<file path="src/rtl/riscv_pkg.sv">
// riscv_pkg -- shared types and constants for the load/store unit.
//   lsu_state_t   : LSU transaction FSM states (IDLE, REQ, WAIT, RESP)
//   access_size_t : decoded access width (byte, halfword, word)
//   F3_*          : funct3 encodings for loads/stores
//   f3_size       : funct3 -> access width; unused encodings decode as word
//   f3_unsigned   : funct3 -> zero-extend flag (LBU/LHU)
package riscv_pkg;

    typedef enum logic [1:0] {
        ST_IDLE = 2'd0,
        ST_REQ  = 2'd1,
        ST_WAIT = 2'd2,
        ST_RESP = 2'd3
    } lsu_state_t;

    typedef enum logic [1:0] {
        SZ_BYTE = 2'd0,
        SZ_HALF = 2'd1,
        SZ_WORD = 2'd2
    } access_size_t;

    localparam logic [2:0] F3_LB  = 3'b000;
    localparam logic [2:0] F3_LH  = 3'b001;
    localparam logic [2:0] F3_LW  = 3'b010;
    localparam logic [2:0] F3_LBU = 3'b100;
    localparam logic [2:0] F3_LHU = 3'b101;

    // Reserved encodings (011, 110, 111) fall through to a word access.
    function automatic access_size_t f3_size(input logic [2:0] f3);
        access_size_t sz;
        case (f3)
            F3_LB, F3_LBU: sz = SZ_BYTE;
            F3_LH, F3_LHU: sz = SZ_HALF;
            default:       sz = SZ_WORD;
        endcase
        return sz;
    endfunction

    function automatic logic f3_unsigned(input logic [2:0] f3);
        return (f3 == F3_LBU) || (f3 == F3_LHU);
    endfunction

endpackage

</file>
<file path="src/rtl/lsu_align.sv">
// lsu_align -- purely combinational lane logic for the LSU.
// Request side (live request inputs):
//   req_funct3, req_offset(addr[1:0]), store_data -> req_be, req_wdata,
//   req_lane (byte offset after forced alignment), req_misalign
//   (only ever 1 when TRAP_EN is set).
// Response side (registered request attributes):
//   rsp_funct3, rsp_lane, rdata -> load_ext (shifted, sign/zero extended).
module lsu_align
    import riscv_pkg::*;
#(
    parameter bit TRAP_EN = 1'b0
) (
    input  logic [2:0]  req_funct3,
    input  logic [1:0]  req_offset,
    input  logic [31:0] store_data,
    output logic [3:0]  req_be,
    output logic [31:0] req_wdata,
    output logic [1:0]  req_lane,
    output logic        req_misalign,
    input  logic [2:0]  rsp_funct3,
    input  logic [1:0]  rsp_lane,
    input  logic [31:0] rdata,
    output logic [31:0] load_ext
);

    access_size_t req_size_s;
    access_size_t rsp_size_s;
    logic         raw_misalign_s;
    logic [31:0]  shifted_s;

    assign req_size_s = f3_size(req_funct3);
    assign rsp_size_s = f3_size(rsp_funct3);

    // Byte enables, replicated write data and the lane actually used.
    // Halfwords keep only addr[1] and words ignore addr[1:0], so a
    // misaligned request that is not trapped lands on an aligned lane.
    always_comb begin
        req_be         = 4'b1111;
        req_wdata      = store_data;
        req_lane       = 2'b00;
        raw_misalign_s = 1'b0;
        case (req_size_s)
            SZ_BYTE: begin
                req_lane  = req_offset;
                req_be    = 4'b0001 << req_offset;
                req_wdata = {4{store_data[7:0]}};
            end
            SZ_HALF: begin
                req_lane       = {req_offset[1], 1'b0};
                req_be         = req_offset[1] ? 4'b1100 : 4'b0011;
                req_wdata      = {2{store_data[15:0]}};
                raw_misalign_s = req_offset[0];
            end
            SZ_WORD: begin
                raw_misalign_s = (req_offset != 2'b00);
            end
            default: begin
                raw_misalign_s = (req_offset != 2'b00);
            end
        endcase
        req_misalign = TRAP_EN & raw_misalign_s;
    end

    assign shifted_s = rdata >> {rsp_lane, 3'b000};

    // Extend the shifted read data from bit 7 or bit 15.
    always_comb begin
        load_ext = shifted_s;
        case (rsp_size_s)
            SZ_BYTE: begin
                load_ext = f3_unsigned(rsp_funct3) ? {24'h000000, shifted_s[7:0]}
                                                   : {{24{shifted_s[7]}}, shifted_s[7:0]};
            end
            SZ_HALF: begin
                load_ext = f3_unsigned(rsp_funct3) ? {16'h0000, shifted_s[15:0]}
                                                   : {{16{shifted_s[15]}}, shifted_s[15:0]};
            end
            SZ_WORD: begin
                load_ext = shifted_s;
            end
            default: begin
                load_ext = shifted_s;
            end
        endcase
    end

endmodule

</file>
<file path="src/rtl/lsu.sv">
// lsu -- single-outstanding load/store unit between execute and a
// request/grant/rvalid data memory port.
// Ports:
//   clk, rst (async, active-high)
//   req_valid/req_ready, is_store, funct3, alu_data, store_data : request
//   mem_req, mem_we, mem_addr (word aligned), mem_be, mem_wdata  : memory request
//   mem_gnt, mem_rvalid, mem_rdata                               : memory response
//   rsp_valid (one-cycle pulse), load_data (held), misalign      : completion
// Build option: define MISALIGN_TRAP_EN to complete misaligned H/HU/W
// requests immediately with misalign=1 and no memory access; otherwise
// misaligned requests are forced to alignment and misalign stays 0.
module lsu
    import riscv_pkg::*;
#(
    parameter int ADDR_W = 32
) (
    input  logic              clk,
    input  logic              rst,
    input  logic              req_valid,
    output logic              req_ready,
    input  logic              is_store,
    input  logic [2:0]        funct3,
    input  logic [ADDR_W-1:0] alu_data,
    input  logic [31:0]       store_data,
    output logic              mem_req,
    output logic              mem_we,
    output logic [ADDR_W-1:0] mem_addr,
    output logic [3:0]        mem_be,
    output logic [31:0]       mem_wdata,
    input  logic              mem_gnt,
    input  logic              mem_rvalid,
    input  logic [31:0]       mem_rdata,
    output logic              rsp_valid,
    output logic [31:0]       load_data,
    output logic              misalign
);

`ifdef MISALIGN_TRAP_EN
    localparam bit TRAP_EN = 1'b1;
`else
    localparam bit TRAP_EN = 1'b0;
`endif

    lsu_state_t        state_r;
    lsu_state_t        state_s;
    logic              accept_s;
    logic              capture_s;
    logic              mem_req_s;
    logic              rsp_valid_s;

    logic [3:0]        req_be_s;
    logic [31:0]       req_wdata_s;
    logic [1:0]        req_lane_s;
    logic              trap_s;
    logic [31:0]       load_ext_s;

    logic [ADDR_W-1:0] addr_r;
    logic [2:0]        funct3_r;
    logic              is_store_r;
    logic [3:0]        be_r;
    logic [31:0]       wdata_r;
    logic [1:0]        lane_r;
    logic [31:0]       load_data_r;
    logic              misalign_r;

    lsu_align #(
        .TRAP_EN     (TRAP_EN)
    ) u_align (
        .req_funct3  (funct3),
        .req_offset  (alu_data[1:0]),
        .store_data  (store_data),
        .req_be      (req_be_s),
        .req_wdata   (req_wdata_s),
        .req_lane    (req_lane_s),
        .req_misalign(trap_s),
        .rsp_funct3  (funct3_r),
        .rsp_lane    (lane_r),
        .rdata       (mem_rdata),
        .load_ext    (load_ext_s)
    );

    // FSM state register.
    always_ff @(posedge clk or posedge rst) begin
        if (rst) begin
            state_r <= ST_IDLE;
        end else begin
            state_r <= state_s;
        end
    end

    // Next-state and Moore output decode; gnt/rvalid only matter in REQ/WAIT.
    always_comb begin
        state_s     = state_r;
        accept_s    = 1'b0;
        capture_s   = 1'b0;
        mem_req_s   = 1'b0;
        rsp_valid_s = 1'b0;
        case (state_r)
            ST_IDLE: begin
                if (req_valid) begin
                    accept_s = 1'b1;
                    state_s  = trap_s ? ST_RESP : ST_REQ;
                end else begin
                    state_s = ST_IDLE;
                end
            end
            ST_REQ: begin
                mem_req_s = 1'b1;
                if (mem_gnt) begin
                    state_s = is_store_r ? ST_RESP : ST_WAIT;
                end else begin
                    state_s = ST_REQ;
                end
            end
            ST_WAIT: begin
                if (mem_rvalid) begin
                    capture_s = 1'b1;
                    state_s   = ST_RESP;
                end else begin
                    state_s = ST_WAIT;
                end
            end
            ST_RESP: begin
                rsp_valid_s = 1'b1;
                state_s     = ST_IDLE;
            end
            default: begin
                state_s = ST_IDLE;
            end
        endcase
    end

    // Request attributes captured on accept; they drive the memory port
    // unchanged for the whole REQ phase and steer the load extension.
    always_ff @(posedge clk or posedge rst) begin
        if (rst) begin
            addr_r     <= {ADDR_W{1'b0}};
            funct3_r   <= 3'b000;
            is_store_r <= 1'b0;
            be_r       <= 4'b0000;
            wdata_r    <= 32'h0000_0000;
            lane_r     <= 2'b00;
        end else if (accept_s) begin
            addr_r     <= {alu_data[ADDR_W-1:2], 2'b00};
            funct3_r   <= funct3;
            is_store_r <= is_store;
            be_r       <= req_be_s;
            wdata_r    <= req_wdata_s;
            lane_r     <= req_lane_s;
        end else begin
            addr_r     <= addr_r;
            funct3_r   <= funct3_r;
            is_store_r <= is_store_r;
            be_r       <= be_r;
            wdata_r    <= wdata_r;
            lane_r     <= lane_r;
        end
    end

    // Load result: updated only by a completing load (a trapped load reads 0).
    always_ff @(posedge clk or posedge rst) begin
        if (rst) begin
            load_data_r <= 32'h0000_0000;
        end else if (capture_s) begin
            load_data_r <= load_ext_s;
        end else if (accept_s && trap_s && !is_store) begin
            load_data_r <= 32'h0000_0000;
        end else begin
            load_data_r <= load_data_r;
        end
    end

    // Misalign flag spans exactly the RESP cycle of a trapped request;
    // it is constant 0 when trapping is not built in.
    always_ff @(posedge clk or posedge rst) begin
        if (rst) begin
            misalign_r <= 1'b0;
        end else if (accept_s) begin
            misalign_r <= trap_s;
        end else if (state_r == ST_RESP) begin
            misalign_r <= 1'b0;
        end else begin
            misalign_r <= misalign_r;
        end
    end

    // req_ready is gated by rst so it reads 0 throughout reset.
    assign req_ready = (state_r == ST_IDLE) & ~rst;
    assign mem_req   = mem_req_s;
    assign mem_we    = mem_req_s & is_store_r;
    assign mem_addr  = addr_r;
    assign mem_be    = be_r;
    assign mem_wdata = wdata_r;
    assign rsp_valid = rsp_valid_s;
    assign load_data = load_data_r;
    assign misalign  = misalign_r;

endmodule

</file>
<file path="config.mk">
export PLATFORM = ihp-sg13g2
export DESIGN_NAME = lsu
export DESIGN_NICKNAME = d
export VERILOG_FILES = /design/src/rtl/riscv_pkg.sv /design/src/rtl/lsu_align.sv /design/src/rtl/lsu.sv
export SDC_FILE = /design/constraint.sdc
export NUM_CORES = 1
export LEC_CHECK = 0
export ABC_AREA = 1
export BUFFER_PORTS_ARGS = -buffer_cell sg13g2_buf_2
export CAP_MARGIN = 20
export CORE_MARGIN = 24
export CORE_UTILIZATION = 46
export DETAILED_ROUTE_END_ITERATION = 16
export GPL_TIMING_DRIVEN = 1
export HOLD_SLACK_MARGIN = 0.02
export PLACE_DENSITY_LB_ADDON = 0.25
export SLEW_MARGIN = 20
export SYNTH_ARGS = -nofsm -noshare
export SYNTH_HDL_FRONTEND = slang
export SYNTH_SLANG_ARGS = --single-unit
</file>
<file path="constraint.sdc">
create_clock -name clk -period 2.2 [get_ports clk]
set_clock_uncertainty 0.15 [all_clocks]
set_input_delay 0 -clock clk [delete_from_list [all_inputs] [get_ports clk]]
set_output_delay 0 -clock clk [all_outputs]
set_load 0.02 [all_outputs]
</file>
; ---- Yosys cells after proc, flatten, opt, wreduce, memory -nomap -nowiden
; Cells that the tools add are included.
[totals]
regBits = 107
latch_bits = 0
ram_bits = 0
mem_bits_ro = 0
wordCells = 59
mem_count = 0
[classes]
n_addsub = 0
multipliers = 0
div = 0
n_lt_le_gt_ge = 0
eq_ne = 11
shift = 2
n_mux = 23
n_bitwise = 3
reduce_logical = 11
[ops]
columns = cell, n
row1 = 32-bit one-hot mux with 2 select lines, 2
row2 = 32-bit 2-to-1 mux, 3
row3 = 32-bit by 5-bit >> shifter with 32-bit output, 1
row4 = "3-bit == test, second input constant", 4
row5 = 2-bit one-hot mux with 2 select lines, 3
row6 = 1-bit 2-to-1 mux, 11
row7 = 2-bit one-hot mux with 4 select lines, 1
row8 = 4-bit one-hot mux with 2 select lines, 1
row9 = 2-bit OR reduction, 4
row10 = "2-bit by 1-bit == test with 1-bit output, second input constant", 3
row11 = "3-bit by 1-bit == test with 1-bit output, second input constant", 2
row12 = 2-bit zero test, 3
row13 = 3-bit zero test, 2
row14 = "2-bit == test, second input constant", 2
row15 = 4-bit 2-to-1 mux, 1
row16 = "1-bit by 2-bit << shifter with 4-bit output, first input constant", 1
row17 = 1-bit AND, 2
row18 = 2-bit 2-to-1 mux, 1
row19 = 2-bit nonzero test, 1
row20 = 1-bit logical OR, 1
row21 = 1-bit inverter, 1

; ---- Longest topological paths before layout
; Gate-level depths: netlist of the first run.
[depth]
word_depth = 6
mapped_depth = 10

; ---- By module
; Synthesis of the first run repeated with hierarchy kept, for this count alone.
[hier_totals]
hier_cells = 562
area_unflattened_um2 = 9757.5
[by_module_without_submodules]
columns = mod, instances, cells_each, area_each_um2
row1 = lsu, 1, 318, 7671.3
row2 = lsu_align, 1, 244, 2086.3

; ---- Worst setup path after synthesis of the first run
; OpenSTA, ideal clock, no wires.
[synth_timing]
path_kind = register -> register
start = register funct3_r[1]
end = register load_data_r[16] (netlist: load_data[16])
setup_ps = 118
arrival_ps = 868
t_required_ps = 1932
slack_ps = 1065
stages_incl_launch_ff = 10
path_buffers = 2
synth_period_minus_slack_ps = 1135
cell_sequence = dfrbpq_1 -> nor2_2 -> inv_4 -> nor2_2 -> nand3_1 -> buf_8 -> nand2_2 -> buf_8 -> nor2b_2 -> nor2b_2
[synth_between]
elab_chain_len = 6
word_cells_on_any_way = 14
classes_between = 4 x eq/ne / 5 x mux / 5 x reduce/logical
[synth_rtl]
columns = item, line_no
row1 = start: declaration, lsu.sv:58  ; logic [2:0] funct3_r;
row2 = start signal: assignment, lsu.sv:145  ; funct3_r <= funct3;
row3 = start signal: assignment, lsu.sv:152  ; funct3_r <= funct3_r;
row4 = 3-bit by 1-bit == test with 1-bit output (tied with other cells), riscv_pkg.sv:31  ; case (f3)
row5 = 2-bit OR reduction, riscv_pkg.sv:31
row6 = 2-bit one-hot mux with 2 select lines, riscv_pkg.sv:31
row7 = 2-bit by 1-bit == test with 1-bit output / 2-bit zero test (equally long branches), lsu_align.sv:69  ; case (rsp_size_s)
row8 = 32-bit one-hot mux with 2 select lines (*), lsu_align.sv:69
row9 = 32-bit 2-to-1 mux (*), lsu.sv:164  ; end else if (capture_s) begin
row10 = end signal: assignment, lsu.sv:165  ; load_data_r <= load_ext_s;
row11 = end signal: assignment, lsu.sv:169  ; load_data_r <= load_data_r;
row12 = end: declaration, lsu.sv:63  ; logic [31:0] load_data_r;
; Every way passes the cells marked *; elsewhere a longest branch is shown, timed or not. The select of a mux whose other input is x is not followed.
; A chain may end at the register's enable or synchronous reset.

; ---- Final worst setup path of the first run
[layout_timing]
start = register lane_r[0]
end = register load_data_r[5] (netlist: load_data[5])
[layout_between]
elab_chain_len = 4
word_cells_on_any_way = 5
classes_between = 1 x shift / 4 x mux
[layout_rtl]
columns = item, line_no
row1 = start: declaration, lsu.sv:62  ; logic [1:0] lane_r;
row2 = start signal: assignment, lsu.sv:149  ; lane_r <= req_lane_s;
row3 = start signal: assignment, lsu.sv:156  ; lane_r <= lane_r;
row4 = 32-bit by 5-bit >> shifter with 32-bit output (*), lsu_align.sv:64  ; assign shifted_s = rdata >> {rsp_lane, 3'b000};
row5 = 32-bit 2-to-1 mux (on tied branches), "lsu_align.sv:75, lsu_align.sv:71"
row6 = 32-bit one-hot mux with 2 select lines (*), lsu_align.sv:69
row7 = 32-bit 2-to-1 mux (*), lsu.sv:164
; Marks and branches as above.

==> results.toml, run 1 <==
[hold_path]
hold_start = "mem_rdata[17]"
hold_path_class = "input pin to flip-flop"
hold_depth = 6
holdPathEnd = "load_data[17]"

[floorplanning]
num_rows = 37
dieArea_sq_um = 36600
design.core.area_sq_um = 20000
start_util_pct = 47.2
pin_count = 210
die_h_um = 191
die_x_um = 191
nWellTaps = 0

[route]
drt_pass1_iterations = 4
vias = 5442
routedLengthmetal2_um = 15200
wl_metal4_um = 1170
wl_metal3_um = 12400
wl_per_cell_um = 30.0
wl_um = 28800
detail-route-antenna-nets = 0
drt-initial-drc-count = 402
via_per_inst = 5.68
drc = 0

[logic_synthesis]
synth-seq-cells = 106
synth_top_area_share_pct = 55.0
synth_area_leaders = "dfrbpq_1 55%, mux2_1 8.1%, nand2_1 6.1%, o21ai_1 3.4%, a22oi_1 3.1%"
synth_warnings = 1
synth_area_per_cell_sq_um = 16.9
synth.largest_area_cell = "dfrbpq_1"
synthCells = 557
yosysUniqueCellTypes = 24
ys.flop_type = "dfrbpq_1"
ys_seq_area_share_pct = 55.0
netlist_area_sq_um = 9440
synth.most_common_cell = "dfrbpq_1"
synth_commonest_cells = "106 x dfrbpq_1, 79 x nand2_1, 53 x inv_1"

[timing]
tns_ns = 0
period_needed_ns = 2.09
setup_viol = 0
setup_ws_ns = 0.114
hold_violations = 0
slew_headroom_pct = 87.9
period_share_pct = 94.8
drv_fanout = 1
rsz0062_at_grt = "false"
worst_pin_slew_ns = 0.302
drv_slew = 0
fmax_mhz = 479

[final_layout]
drive_gt1_share_pct = 26.5
fill_cells = 838
diodes = 0
nets = 1059
area_growth_pct = 54.4
final_cells = 958

[flow_run]
cap_violations = 0

[place]
post-place-ws_ns = 0.652
dp_hpwl_um = 20400
place_inst = 788
gp_congestion = 0.587
portBuffers = 206

[global_routing]
grt_pass1_vias = 5686
grt_pass1_wl_um = 43400
antenna_found_initial = 0
grt_overflow_total = 0
grt_usage_pct = 10.7
grt_max_degree = 17

[cts]
cts_tree = "done"
cts_num_sinks = 106
cts_root_buf = "buf_8"
cts_buffer_depth = 2
cts_buffers = 17
clk_pin_slew_ns = 0.03
clk_latency_ns = 0.30
htree_levels = 4

[power_and_ir_drop]
leakage_uw = 0.489
power_density_nw_per_um2 = 643
vdd_ir_drop_max_mv = 11.2

[status]
status = "finished, violations left"
failed_checks = "max-fanout violations"

[critical_path]
endpoint_kind = "flip-flop"
cp_max_fo = 8
reg2regPathDepth = 10
critPathRequiredTime_ns = 2.22
crit_arrival_ns = 2.11
r2r-start = "lane_r[0]"
ff2ff_setup_slack_ns = 0.11
start_kind = "flip-flop"
setup.worst_path.start = "lane_r[0]"
worstReg2RegEnd = "load_data[5]"
crit_type = "flip-flop to flip-flop"
-- worst max-delay path, cell delays in order, from the launching register on --
cell and delay [ns]:
dfrbpq_1 0.20, buf_2 0.13, buf_2 0.13, buf_1 0.16, buf_2 0.15, nand2_1 0.08
nand3_1 0.06, dlygate4sd3_1 0.39, nand3_1 0.09, dlygate4sd3_1 0.40, o21ai_1 0.04
-- registers in the layout, indices dropped and copies added, names as in the netlist --
signal and flops:
lane_r 2, mem_be 4, state_r 2, mem_addr 30, funct3_r 3, mem_wdata 32, load_data 32, is_store_r 1
-- worst max-delay path by stage --
stage / to / slack (ns) / depth (start not counted)
after floorplan: funct3_r[0] / 0.02 / 1
final: load_data[5] / 0.11 / 10
after global placement: load_data[30] / 0.73 / 8
after CTS: load_data[4] / 0.06 / 10
after detailed placement: load_data[28] / 0.65 / 8
after global routing: load_data[2] / 0.008 / 10
-- cells by family (layout without fill, tap and decap cells) --
kind of cell,Yosys count,in the layout,share of synthesized area (%)
and+or+nand+nor,220,220,19.8
DFF,106,106,55.0
AOI/OAI and AO/OA,94,94,9.54
buffers and inverters,94,493,7.48
muxes,42,42,8.07
other,1,3,0.0769
-- placed cells by master, fill, tap and decap left out --
master           n
buf_8            1
and2_1           1
tielo            3
buf_1           56
buf_2          210
nand2b_1        25
mux2_1          42
inv_2            1
a21oi_1         32
o21ai_1         35
nand2_2          1
nor2_1          35
inv_1           59
nor2b_2         20
nand3_1         30
nand4_1          1
dlygate4sd3_1  147
nand2_1         79
nor2_2           2
nor2b_1         22
a22oi_1         27
inv_4            3
buf_16          16
dfrbpq_1       106
nor3_1           4
-- area by class of cell --
type | count | area, sq um | share of cell area (%)
clock inverter | 6 | 32.7 | 0.224
tie | 3 | 21.8 | 0.149
timing repair buffer | 413 | 4710 | 32.3
inverter | 57 | 328 | 2.25
multi-input combinational | 356 | 3530 | 24.2
sequential | 106 | 5190 | 35.6
clock buffer | 17 | 749 | 5.14
-- stage by stage --
step	cell area (sq um)	power [uW]	hold slack [ns]	utilization, %
2_1_floorplan	9450	6070	-0.0944	-
3_3_place_gp	11400	7200	0.0319	56.9
3_5_place_dp	11400	7250	0.0404	56.9
4_1_cts	14600	9320	0.0386	72.8
5_1_grt	14600	9820	0.0792	72.8
6_report	14600	9370	0.0466	72.8
-- where the power goes --
part	switching (uW)	total [uW]	internal, uW
combinational	1800	3450	1650
sequential	365	4270	3900
clock	554	1650	1100
total	2720	9370	6650
-- metal layers --
layer   global-route usage, %  vias up  share of wire (%)
Metal1                      -     2701                  -
Metal2                   27.8     2554                 53
Metal3                   16.1      187                 43
Metal5                      0        -                  0
Metal4                  0.245        0                4.1
-- repair_timing --
action                                  4_1_cts  5_1_grt
setup buffers                                 0        0
gates resized for setup                       0        3
endpoints found under the hold margin       108        0
endpoints found under the setup margin        0        7
hold buffers                                147        0
(Power assumes the default switching activity.)
==> run 2: changes to the inputs <==
ABC_AREA = unset   (was 1)
==> results.toml, run 2 <==
[status]
status = "finished, violations left"
failed_checks = "max-fanout violations"

[critical_path]
worst-path-buf-inv = 4
cp_max_fo = 8
crit_chain = "buf_1 > buf_1 > buf_1 > mux2_1 > a22oi_1 > dlygate4sd3_1 > or2_1 > a22oi_1"
start_kind = "flip-flop"
crit_arrival_ns = 1.93
cp_top_family = "buffers and inverters"
crit_type = "flip-flop to flip-flop"
endpoint_kind = "flip-flop"
setup.worst_path.start = "lane_r[1]"
slowest_stage = "dlygate4sd3_1"
max_stage_delay_ns = 0.40
r2r-start = "lane_r[1]"
critPathRequiredTime_ns = 2.21
crit_path_frequent_cell = "buf_1"

[cts]
postCtsResizedCells = 0
cts_buffers = 17
clk_latency_ns = 0.29
postCtsSetupBuffers = 0
cts_buffer_depth = 2
cts_num_sinks = 106
cts_tree = "done"
cts_root_buf = "buf_8"
htree_levels = 4
clk_pin_slew_ns = 0.03

[route]
wl_per_cell_um = 31.2
drc = 0
drt_pass1_iterations = 4
wl_um = 26600
vias = 4945
drt-initial-drc-count = 336
detail-route-antenna-nets = 0
via_per_inst = 5.80

[logic_synthesis]
synthCells = 468
synth.most_common_cell = "dfrbpq_1"
synth_area_leaders = "dfrbpq_1 56%, mux2_1 15%, nand2_1 4.4%, o21ai_1 3.9%, a21oi_1 3.1%"
netlist_area_sq_um = 9260
yosysUniqueCellTypes = 29
synth_commonest_cells = "106 x dfrbpq_1, 77 x mux2_1, 56 x nand2_1"
synth_area_per_cell_sq_um = 19.8
synth-seq-cells = 106
ys.flop_type = "dfrbpq_1"
synth_warnings = 1
synth_top_area_share_pct = 56.1
ys_seq_area_share_pct = 56.1
synth.largest_area_cell = "dfrbpq_1"

[global_routing]
grt_pass1_wl_um = 39300
grt_max_degree = 17
antenna_found_initial = 0
grt_overflow_total = 0
grt_usage_pct = 9.78
grt_pass1_vias = 5160

[hold_path]
hold_path_class = "input pin to flip-flop"
hold_start = "req_valid"

[timing]
worst_pin_slew_ns = 0.408
drv_fanout = 1
rsz0062_at_grt = "false"
drv_slew = 0
holdWs_ns = 0.0246
fmax_mhz = 521
setup_viol = 0
slew_headroom_pct = 83.7
period_share_pct = 87.2
hold_violations = 0
tns_ns = 0
setup_ws_ns = 0.281
period_needed_ns = 1.92

[final_layout]
final_cell_mix = "211 x buf_2, 132 x dlygate4sd3_1, 106 x dfrbpq_1, 77 x mux2_1, 56 x nand2_1"
diodes = 0
drive_gt1_share_pct = 27.3
area_growth_pct = 51.8
nets = 954
final_util_pct = 72.9
final_common_cell = "buf_2"

[floorplanning]
die_h_um = 190
pin_count = 210
num_rows = 36
dieArea_sq_um = 36100
nWellTaps = 0
start_util_pct = 48.1
design.core.area_sq_um = 19300
die_x_um = 190

[place]
dp_hpwl_um = 19300
gp_congestion = 0.596
portBuffers = 206
post-place-ws_ns = 0.711

[power_and_ir_drop]
vdd_ir_drop_max_mv = 7.68
leakage_uw = 0.475
power_density_nw_per_um2 = 641

[flow_run]
cap_violations = 0
## run 2: cell types whose count changed after synthesis, moves of 5 or more
cell / delta
and2_1: +17
nor2_1: -33
inv_1: -42
buf_2: +5
buf_1: -8
o21ai_1: +5
nand2_1: -23
nor2b_2: -20
or2_1: +9
nand2b_1: -23
mux2_1: +35
nand3_1: -13
## run 2: cells by family (layout without fill, tap and decap cells)
family | Yosys count | after routing | share of synthesized area [%]
buf+inv | 51 | 434 | 5.90
compound gates | 99 | 99 | 10.3
simple gates | 133 | 133 | 12.1
other cells | 1 | 3 | 0.0784
mux | 78 | 78 | 15.5
flops | 106 | 106 | 56.1
## run 2: worst register-to-register path, stage by stage (launching register included)
cell and delay, ns:
dfrbpq_1 0.24, buf_1 0.18, buf_1 0.19, buf_1 0.20
mux2_1 0.21, a22oi_1 0.09, dlygate4sd3_1 0.40, or2_1 0.07
a22oi_1 0.06
## run 2: metrics by stage
| stage | std cells | cell area, sq um | total power (uW) |
|---|---|---|---|
| after floorplan | 470 | 9280 | 5930 |
| after global placement | 698 | 11100 | 6910 |
| after detailed placement | 698 | 11100 | 6980 |
| after CTS | 853 | 14100 | 9010 |
| after global routing | 853 | 14100 | 9400 |
| final | 853 | 14100 | 9010 |
## run 2: final cells by class
class,count,area (sq um)
fillers,784,5210
inverters,13,74.4
repair buffers,398,4470
multi-input cells,310,3510
flip-flops and latches,106,5190
clock inverters,6,32.7
clock buffers,17,749
tie cells,3,21.8
## run 2: path summary, 6_finish.rpt
check,end,slack [ns],cells after the start
max,load_data[8],0.28,8
min,state_r[0],0.02,4
max reg2reg,load_data[8],0.28,8
min reg2reg,mem_be[2],0.13,2
max in group asynchronous,mem_wdata[12],0.95,6
min in group asynchronous,mem_addr[22],0.26,3
## run 2: report_power, final
part	total [uW]	internal, uW	switching, uW
combinational	3120	1580	1540
sequential	4250	3880	369
clock	1640	1100	549
total	9010	6550	2460
## run 2: repair_timing
item                                   in CTS  in global routing
endpoints found under the hold margin     109                  0
setup endpoints to repair                   0                  0
hold buffers                              132                  0
## run 2: layer usage
| metal | up-vias | track usage, % | wire length, um |
|---|---|---|---|
| Metal4 | 0 | 0.0492 | 1040 |
| Metal1 | 2467 | - | - |
| Metal2 | 2304 | 25.5 | 14300 |
| Metal5 | - | 0 | 0 |
| Metal3 | 174 | 14.7 | 11300 |
==> run 3: changes to the inputs <==
CORE_UTILIZATION = 47   (was 46)
CTS_BUF_LIST = sg13g2_buf_4   (was unset)
==> results.toml, run 3 (synthesis results as in run 2) <==
[timing]
setup_viol = 0
rsz0062_at_grt = "false"
period_share_pct = 92.7
worst_pin_slew_ns = 0.380
setup_ws_ns = 0.160
period_needed_ns = 2.04
hold_violations = 0
tns_ns = 0
drv_slew = 0
drv_fanout = 1
fmax_mhz = 490
slew_headroom_pct = 84.8

[critical_path]
crit_chain = "buf_1 > buf_1 > and2_1 > a21oi_1 > dlygate4sd3_1 > o21ai_1 > dlygate4sd3_1 > mux2_1"
crit_arrival_ns = 2.07
worstReg2RegEnd = "load_data[3]"
cp_max_fo = 8
crit_type = "flip-flop to flip-flop"
cp_top_family = "buffers and inverters"
endpoint_kind = "flip-flop"
max_stage_delay_ns = 0.40
worst-path-buf-inv = 4
reg2regPathDepth = 8
critPathRequiredTime_ns = 2.23
setup.worst_path.start = "lane_r[0]"
start_kind = "flip-flop"
r2r-start = "lane_r[0]"
ff2ff_setup_slack_ns = 0.16
slowest_stage = "dlygate4sd3_1"

[final_layout]
drive_gt1_share_pct = 27.3
fill_cells = 809
area_growth_pct = 46.8
final_cell_mix = "210 x buf_2, 136 x dlygate4sd3_1, 106 x dfrbpq_1, 77 x mux2_1, 56 x nand2_1"
final_area_sq_um = 13600
final_cells = 853
final_common_cell = "buf_2"
nets = 954
diodes = 0

[global_routing]
grt_usage_pct = 9.78
antenna_found_initial = 0
gr-usage-metal2_pct = 25.0
grt_overflow_total = 0
grt_max_degree = 17
grt_pass1_vias = 5202
gr-usage-metal4_pct = 0
grt_pass1_wl_um = 39100
busiest_layer = "Metal2"
metal3_usage_pct = 15.2

[status]
status = "finished, violations left"
failed_checks = "max-fanout violations"

[flow_run]
cap_violations = 0

[cts]
clk_pin_slew_ns = 0.05
cts_tree = "done"
cts_root_buf = "buf_4"
cts_num_sinks = 106
clk_latency_ns = 0.30
cts_buffers = 17
postCtsSetupBuffers = 0
cts_hold_buffers = 136
postCtsResizedCells = 0
htree_levels = 4
cts_buffer_depth = 2

[floorplanning]
die_x_um = 188
start_util_pct = 48.6
pin_count = 210
num_rows = 36
dieArea_sq_um = 35500
design.core.area_sq_um = 19100
die_h_um = 188
nWellTaps = 0

[place]
dp_hpwl_um = 19400
placement.cell_area_sq_um = 11100
portBuffers = 206
post-place-ws_ns = 0.802
place_inst = 694
gp_congestion = 0.591

[power_and_ir_drop]
vdd_ir_drop_max_mv = 11.8
power_density_nw_per_um2 = 594
leakage_uw = 0.475

[hold_path]
holdPathEnd = "mem_addr[30]"
hold_path_class = "input pin to flip-flop"
hold_depth = 3
hold_start = "alu_data[30]"

[route]
detail-route-antenna-nets = 0
via_per_inst = 5.71
drc = 0
wl_um = 26200
wl_per_cell_um = 30.7
drt-initial-drc-count = 344
drt_pass1_iterations = 4
vias = 4872
run 3: layout make-up:
class | count | area, sq um | share of cell area [%]
clock inverter | 6 | 32.7 | 0.240
timing repair buffer | 398 | 4510 | 33.2
inverter | 13 | 74.4 | 0.547
tie | 3 | 21.8 | 0.160
multi-input combinational | 310 | 3510 | 25.9
sequential | 106 | 5190 | 38.2
clock buffer | 17 | 247 | 1.82
run 3: worst max path at each step:
| stage | end | slack (ns) | cells past startpoint |
|---|---|---|---|
| 6_report | load_data[3] | 0.16 | 8 |
| 5_1_grt | load_data[3] | 0.09 | 8 |
| 4_1_cts | load_data[3] | 0.21 | 8 |
| 3_5_place_dp | load_data[5] | 0.80 | 5 |
| 3_3_place_gp | load_data[12] | 0.87 | 6 |
| 2_1_floorplan | funct3_r[0] | 0.02 | 1 |
run 3: worst min-delay path: stages:
cell           delay, ns
dlygate4sd3_1       0.34
buf_2               0.07
mux2_1              0.08
run 3: stage by stage:
step	total power (uW)	hold WS [ns]	util, %
4_1_cts	8080	0.0788	71.3
5_1_grt	8480	0.0529	71.3
6_report	8080	0.103	71.3
3_3_place_gp	6920	0.0384	58.2
3_5_place_dp	6990	0.0435	58.2
2_1_floorplan	5930	-0.0944	-
run 3: where the power goes:
part / internal, uW / switching, uW / total (uW)
registers: 3860 / 367 / 4230
clock network: 291 / 398 / 689
logic: 1620 / 1540 / 3160
run 3: routing by layer:
| metal | routed length (um) | vias up |
|---|---|---|
| Metal5 | 0 | - |
| Metal4 | 641 | 0 |
| Metal3 | 11400 | 121 |
| Metal2 | 14200 | 2283 |
| Metal1 | - | 2468 |
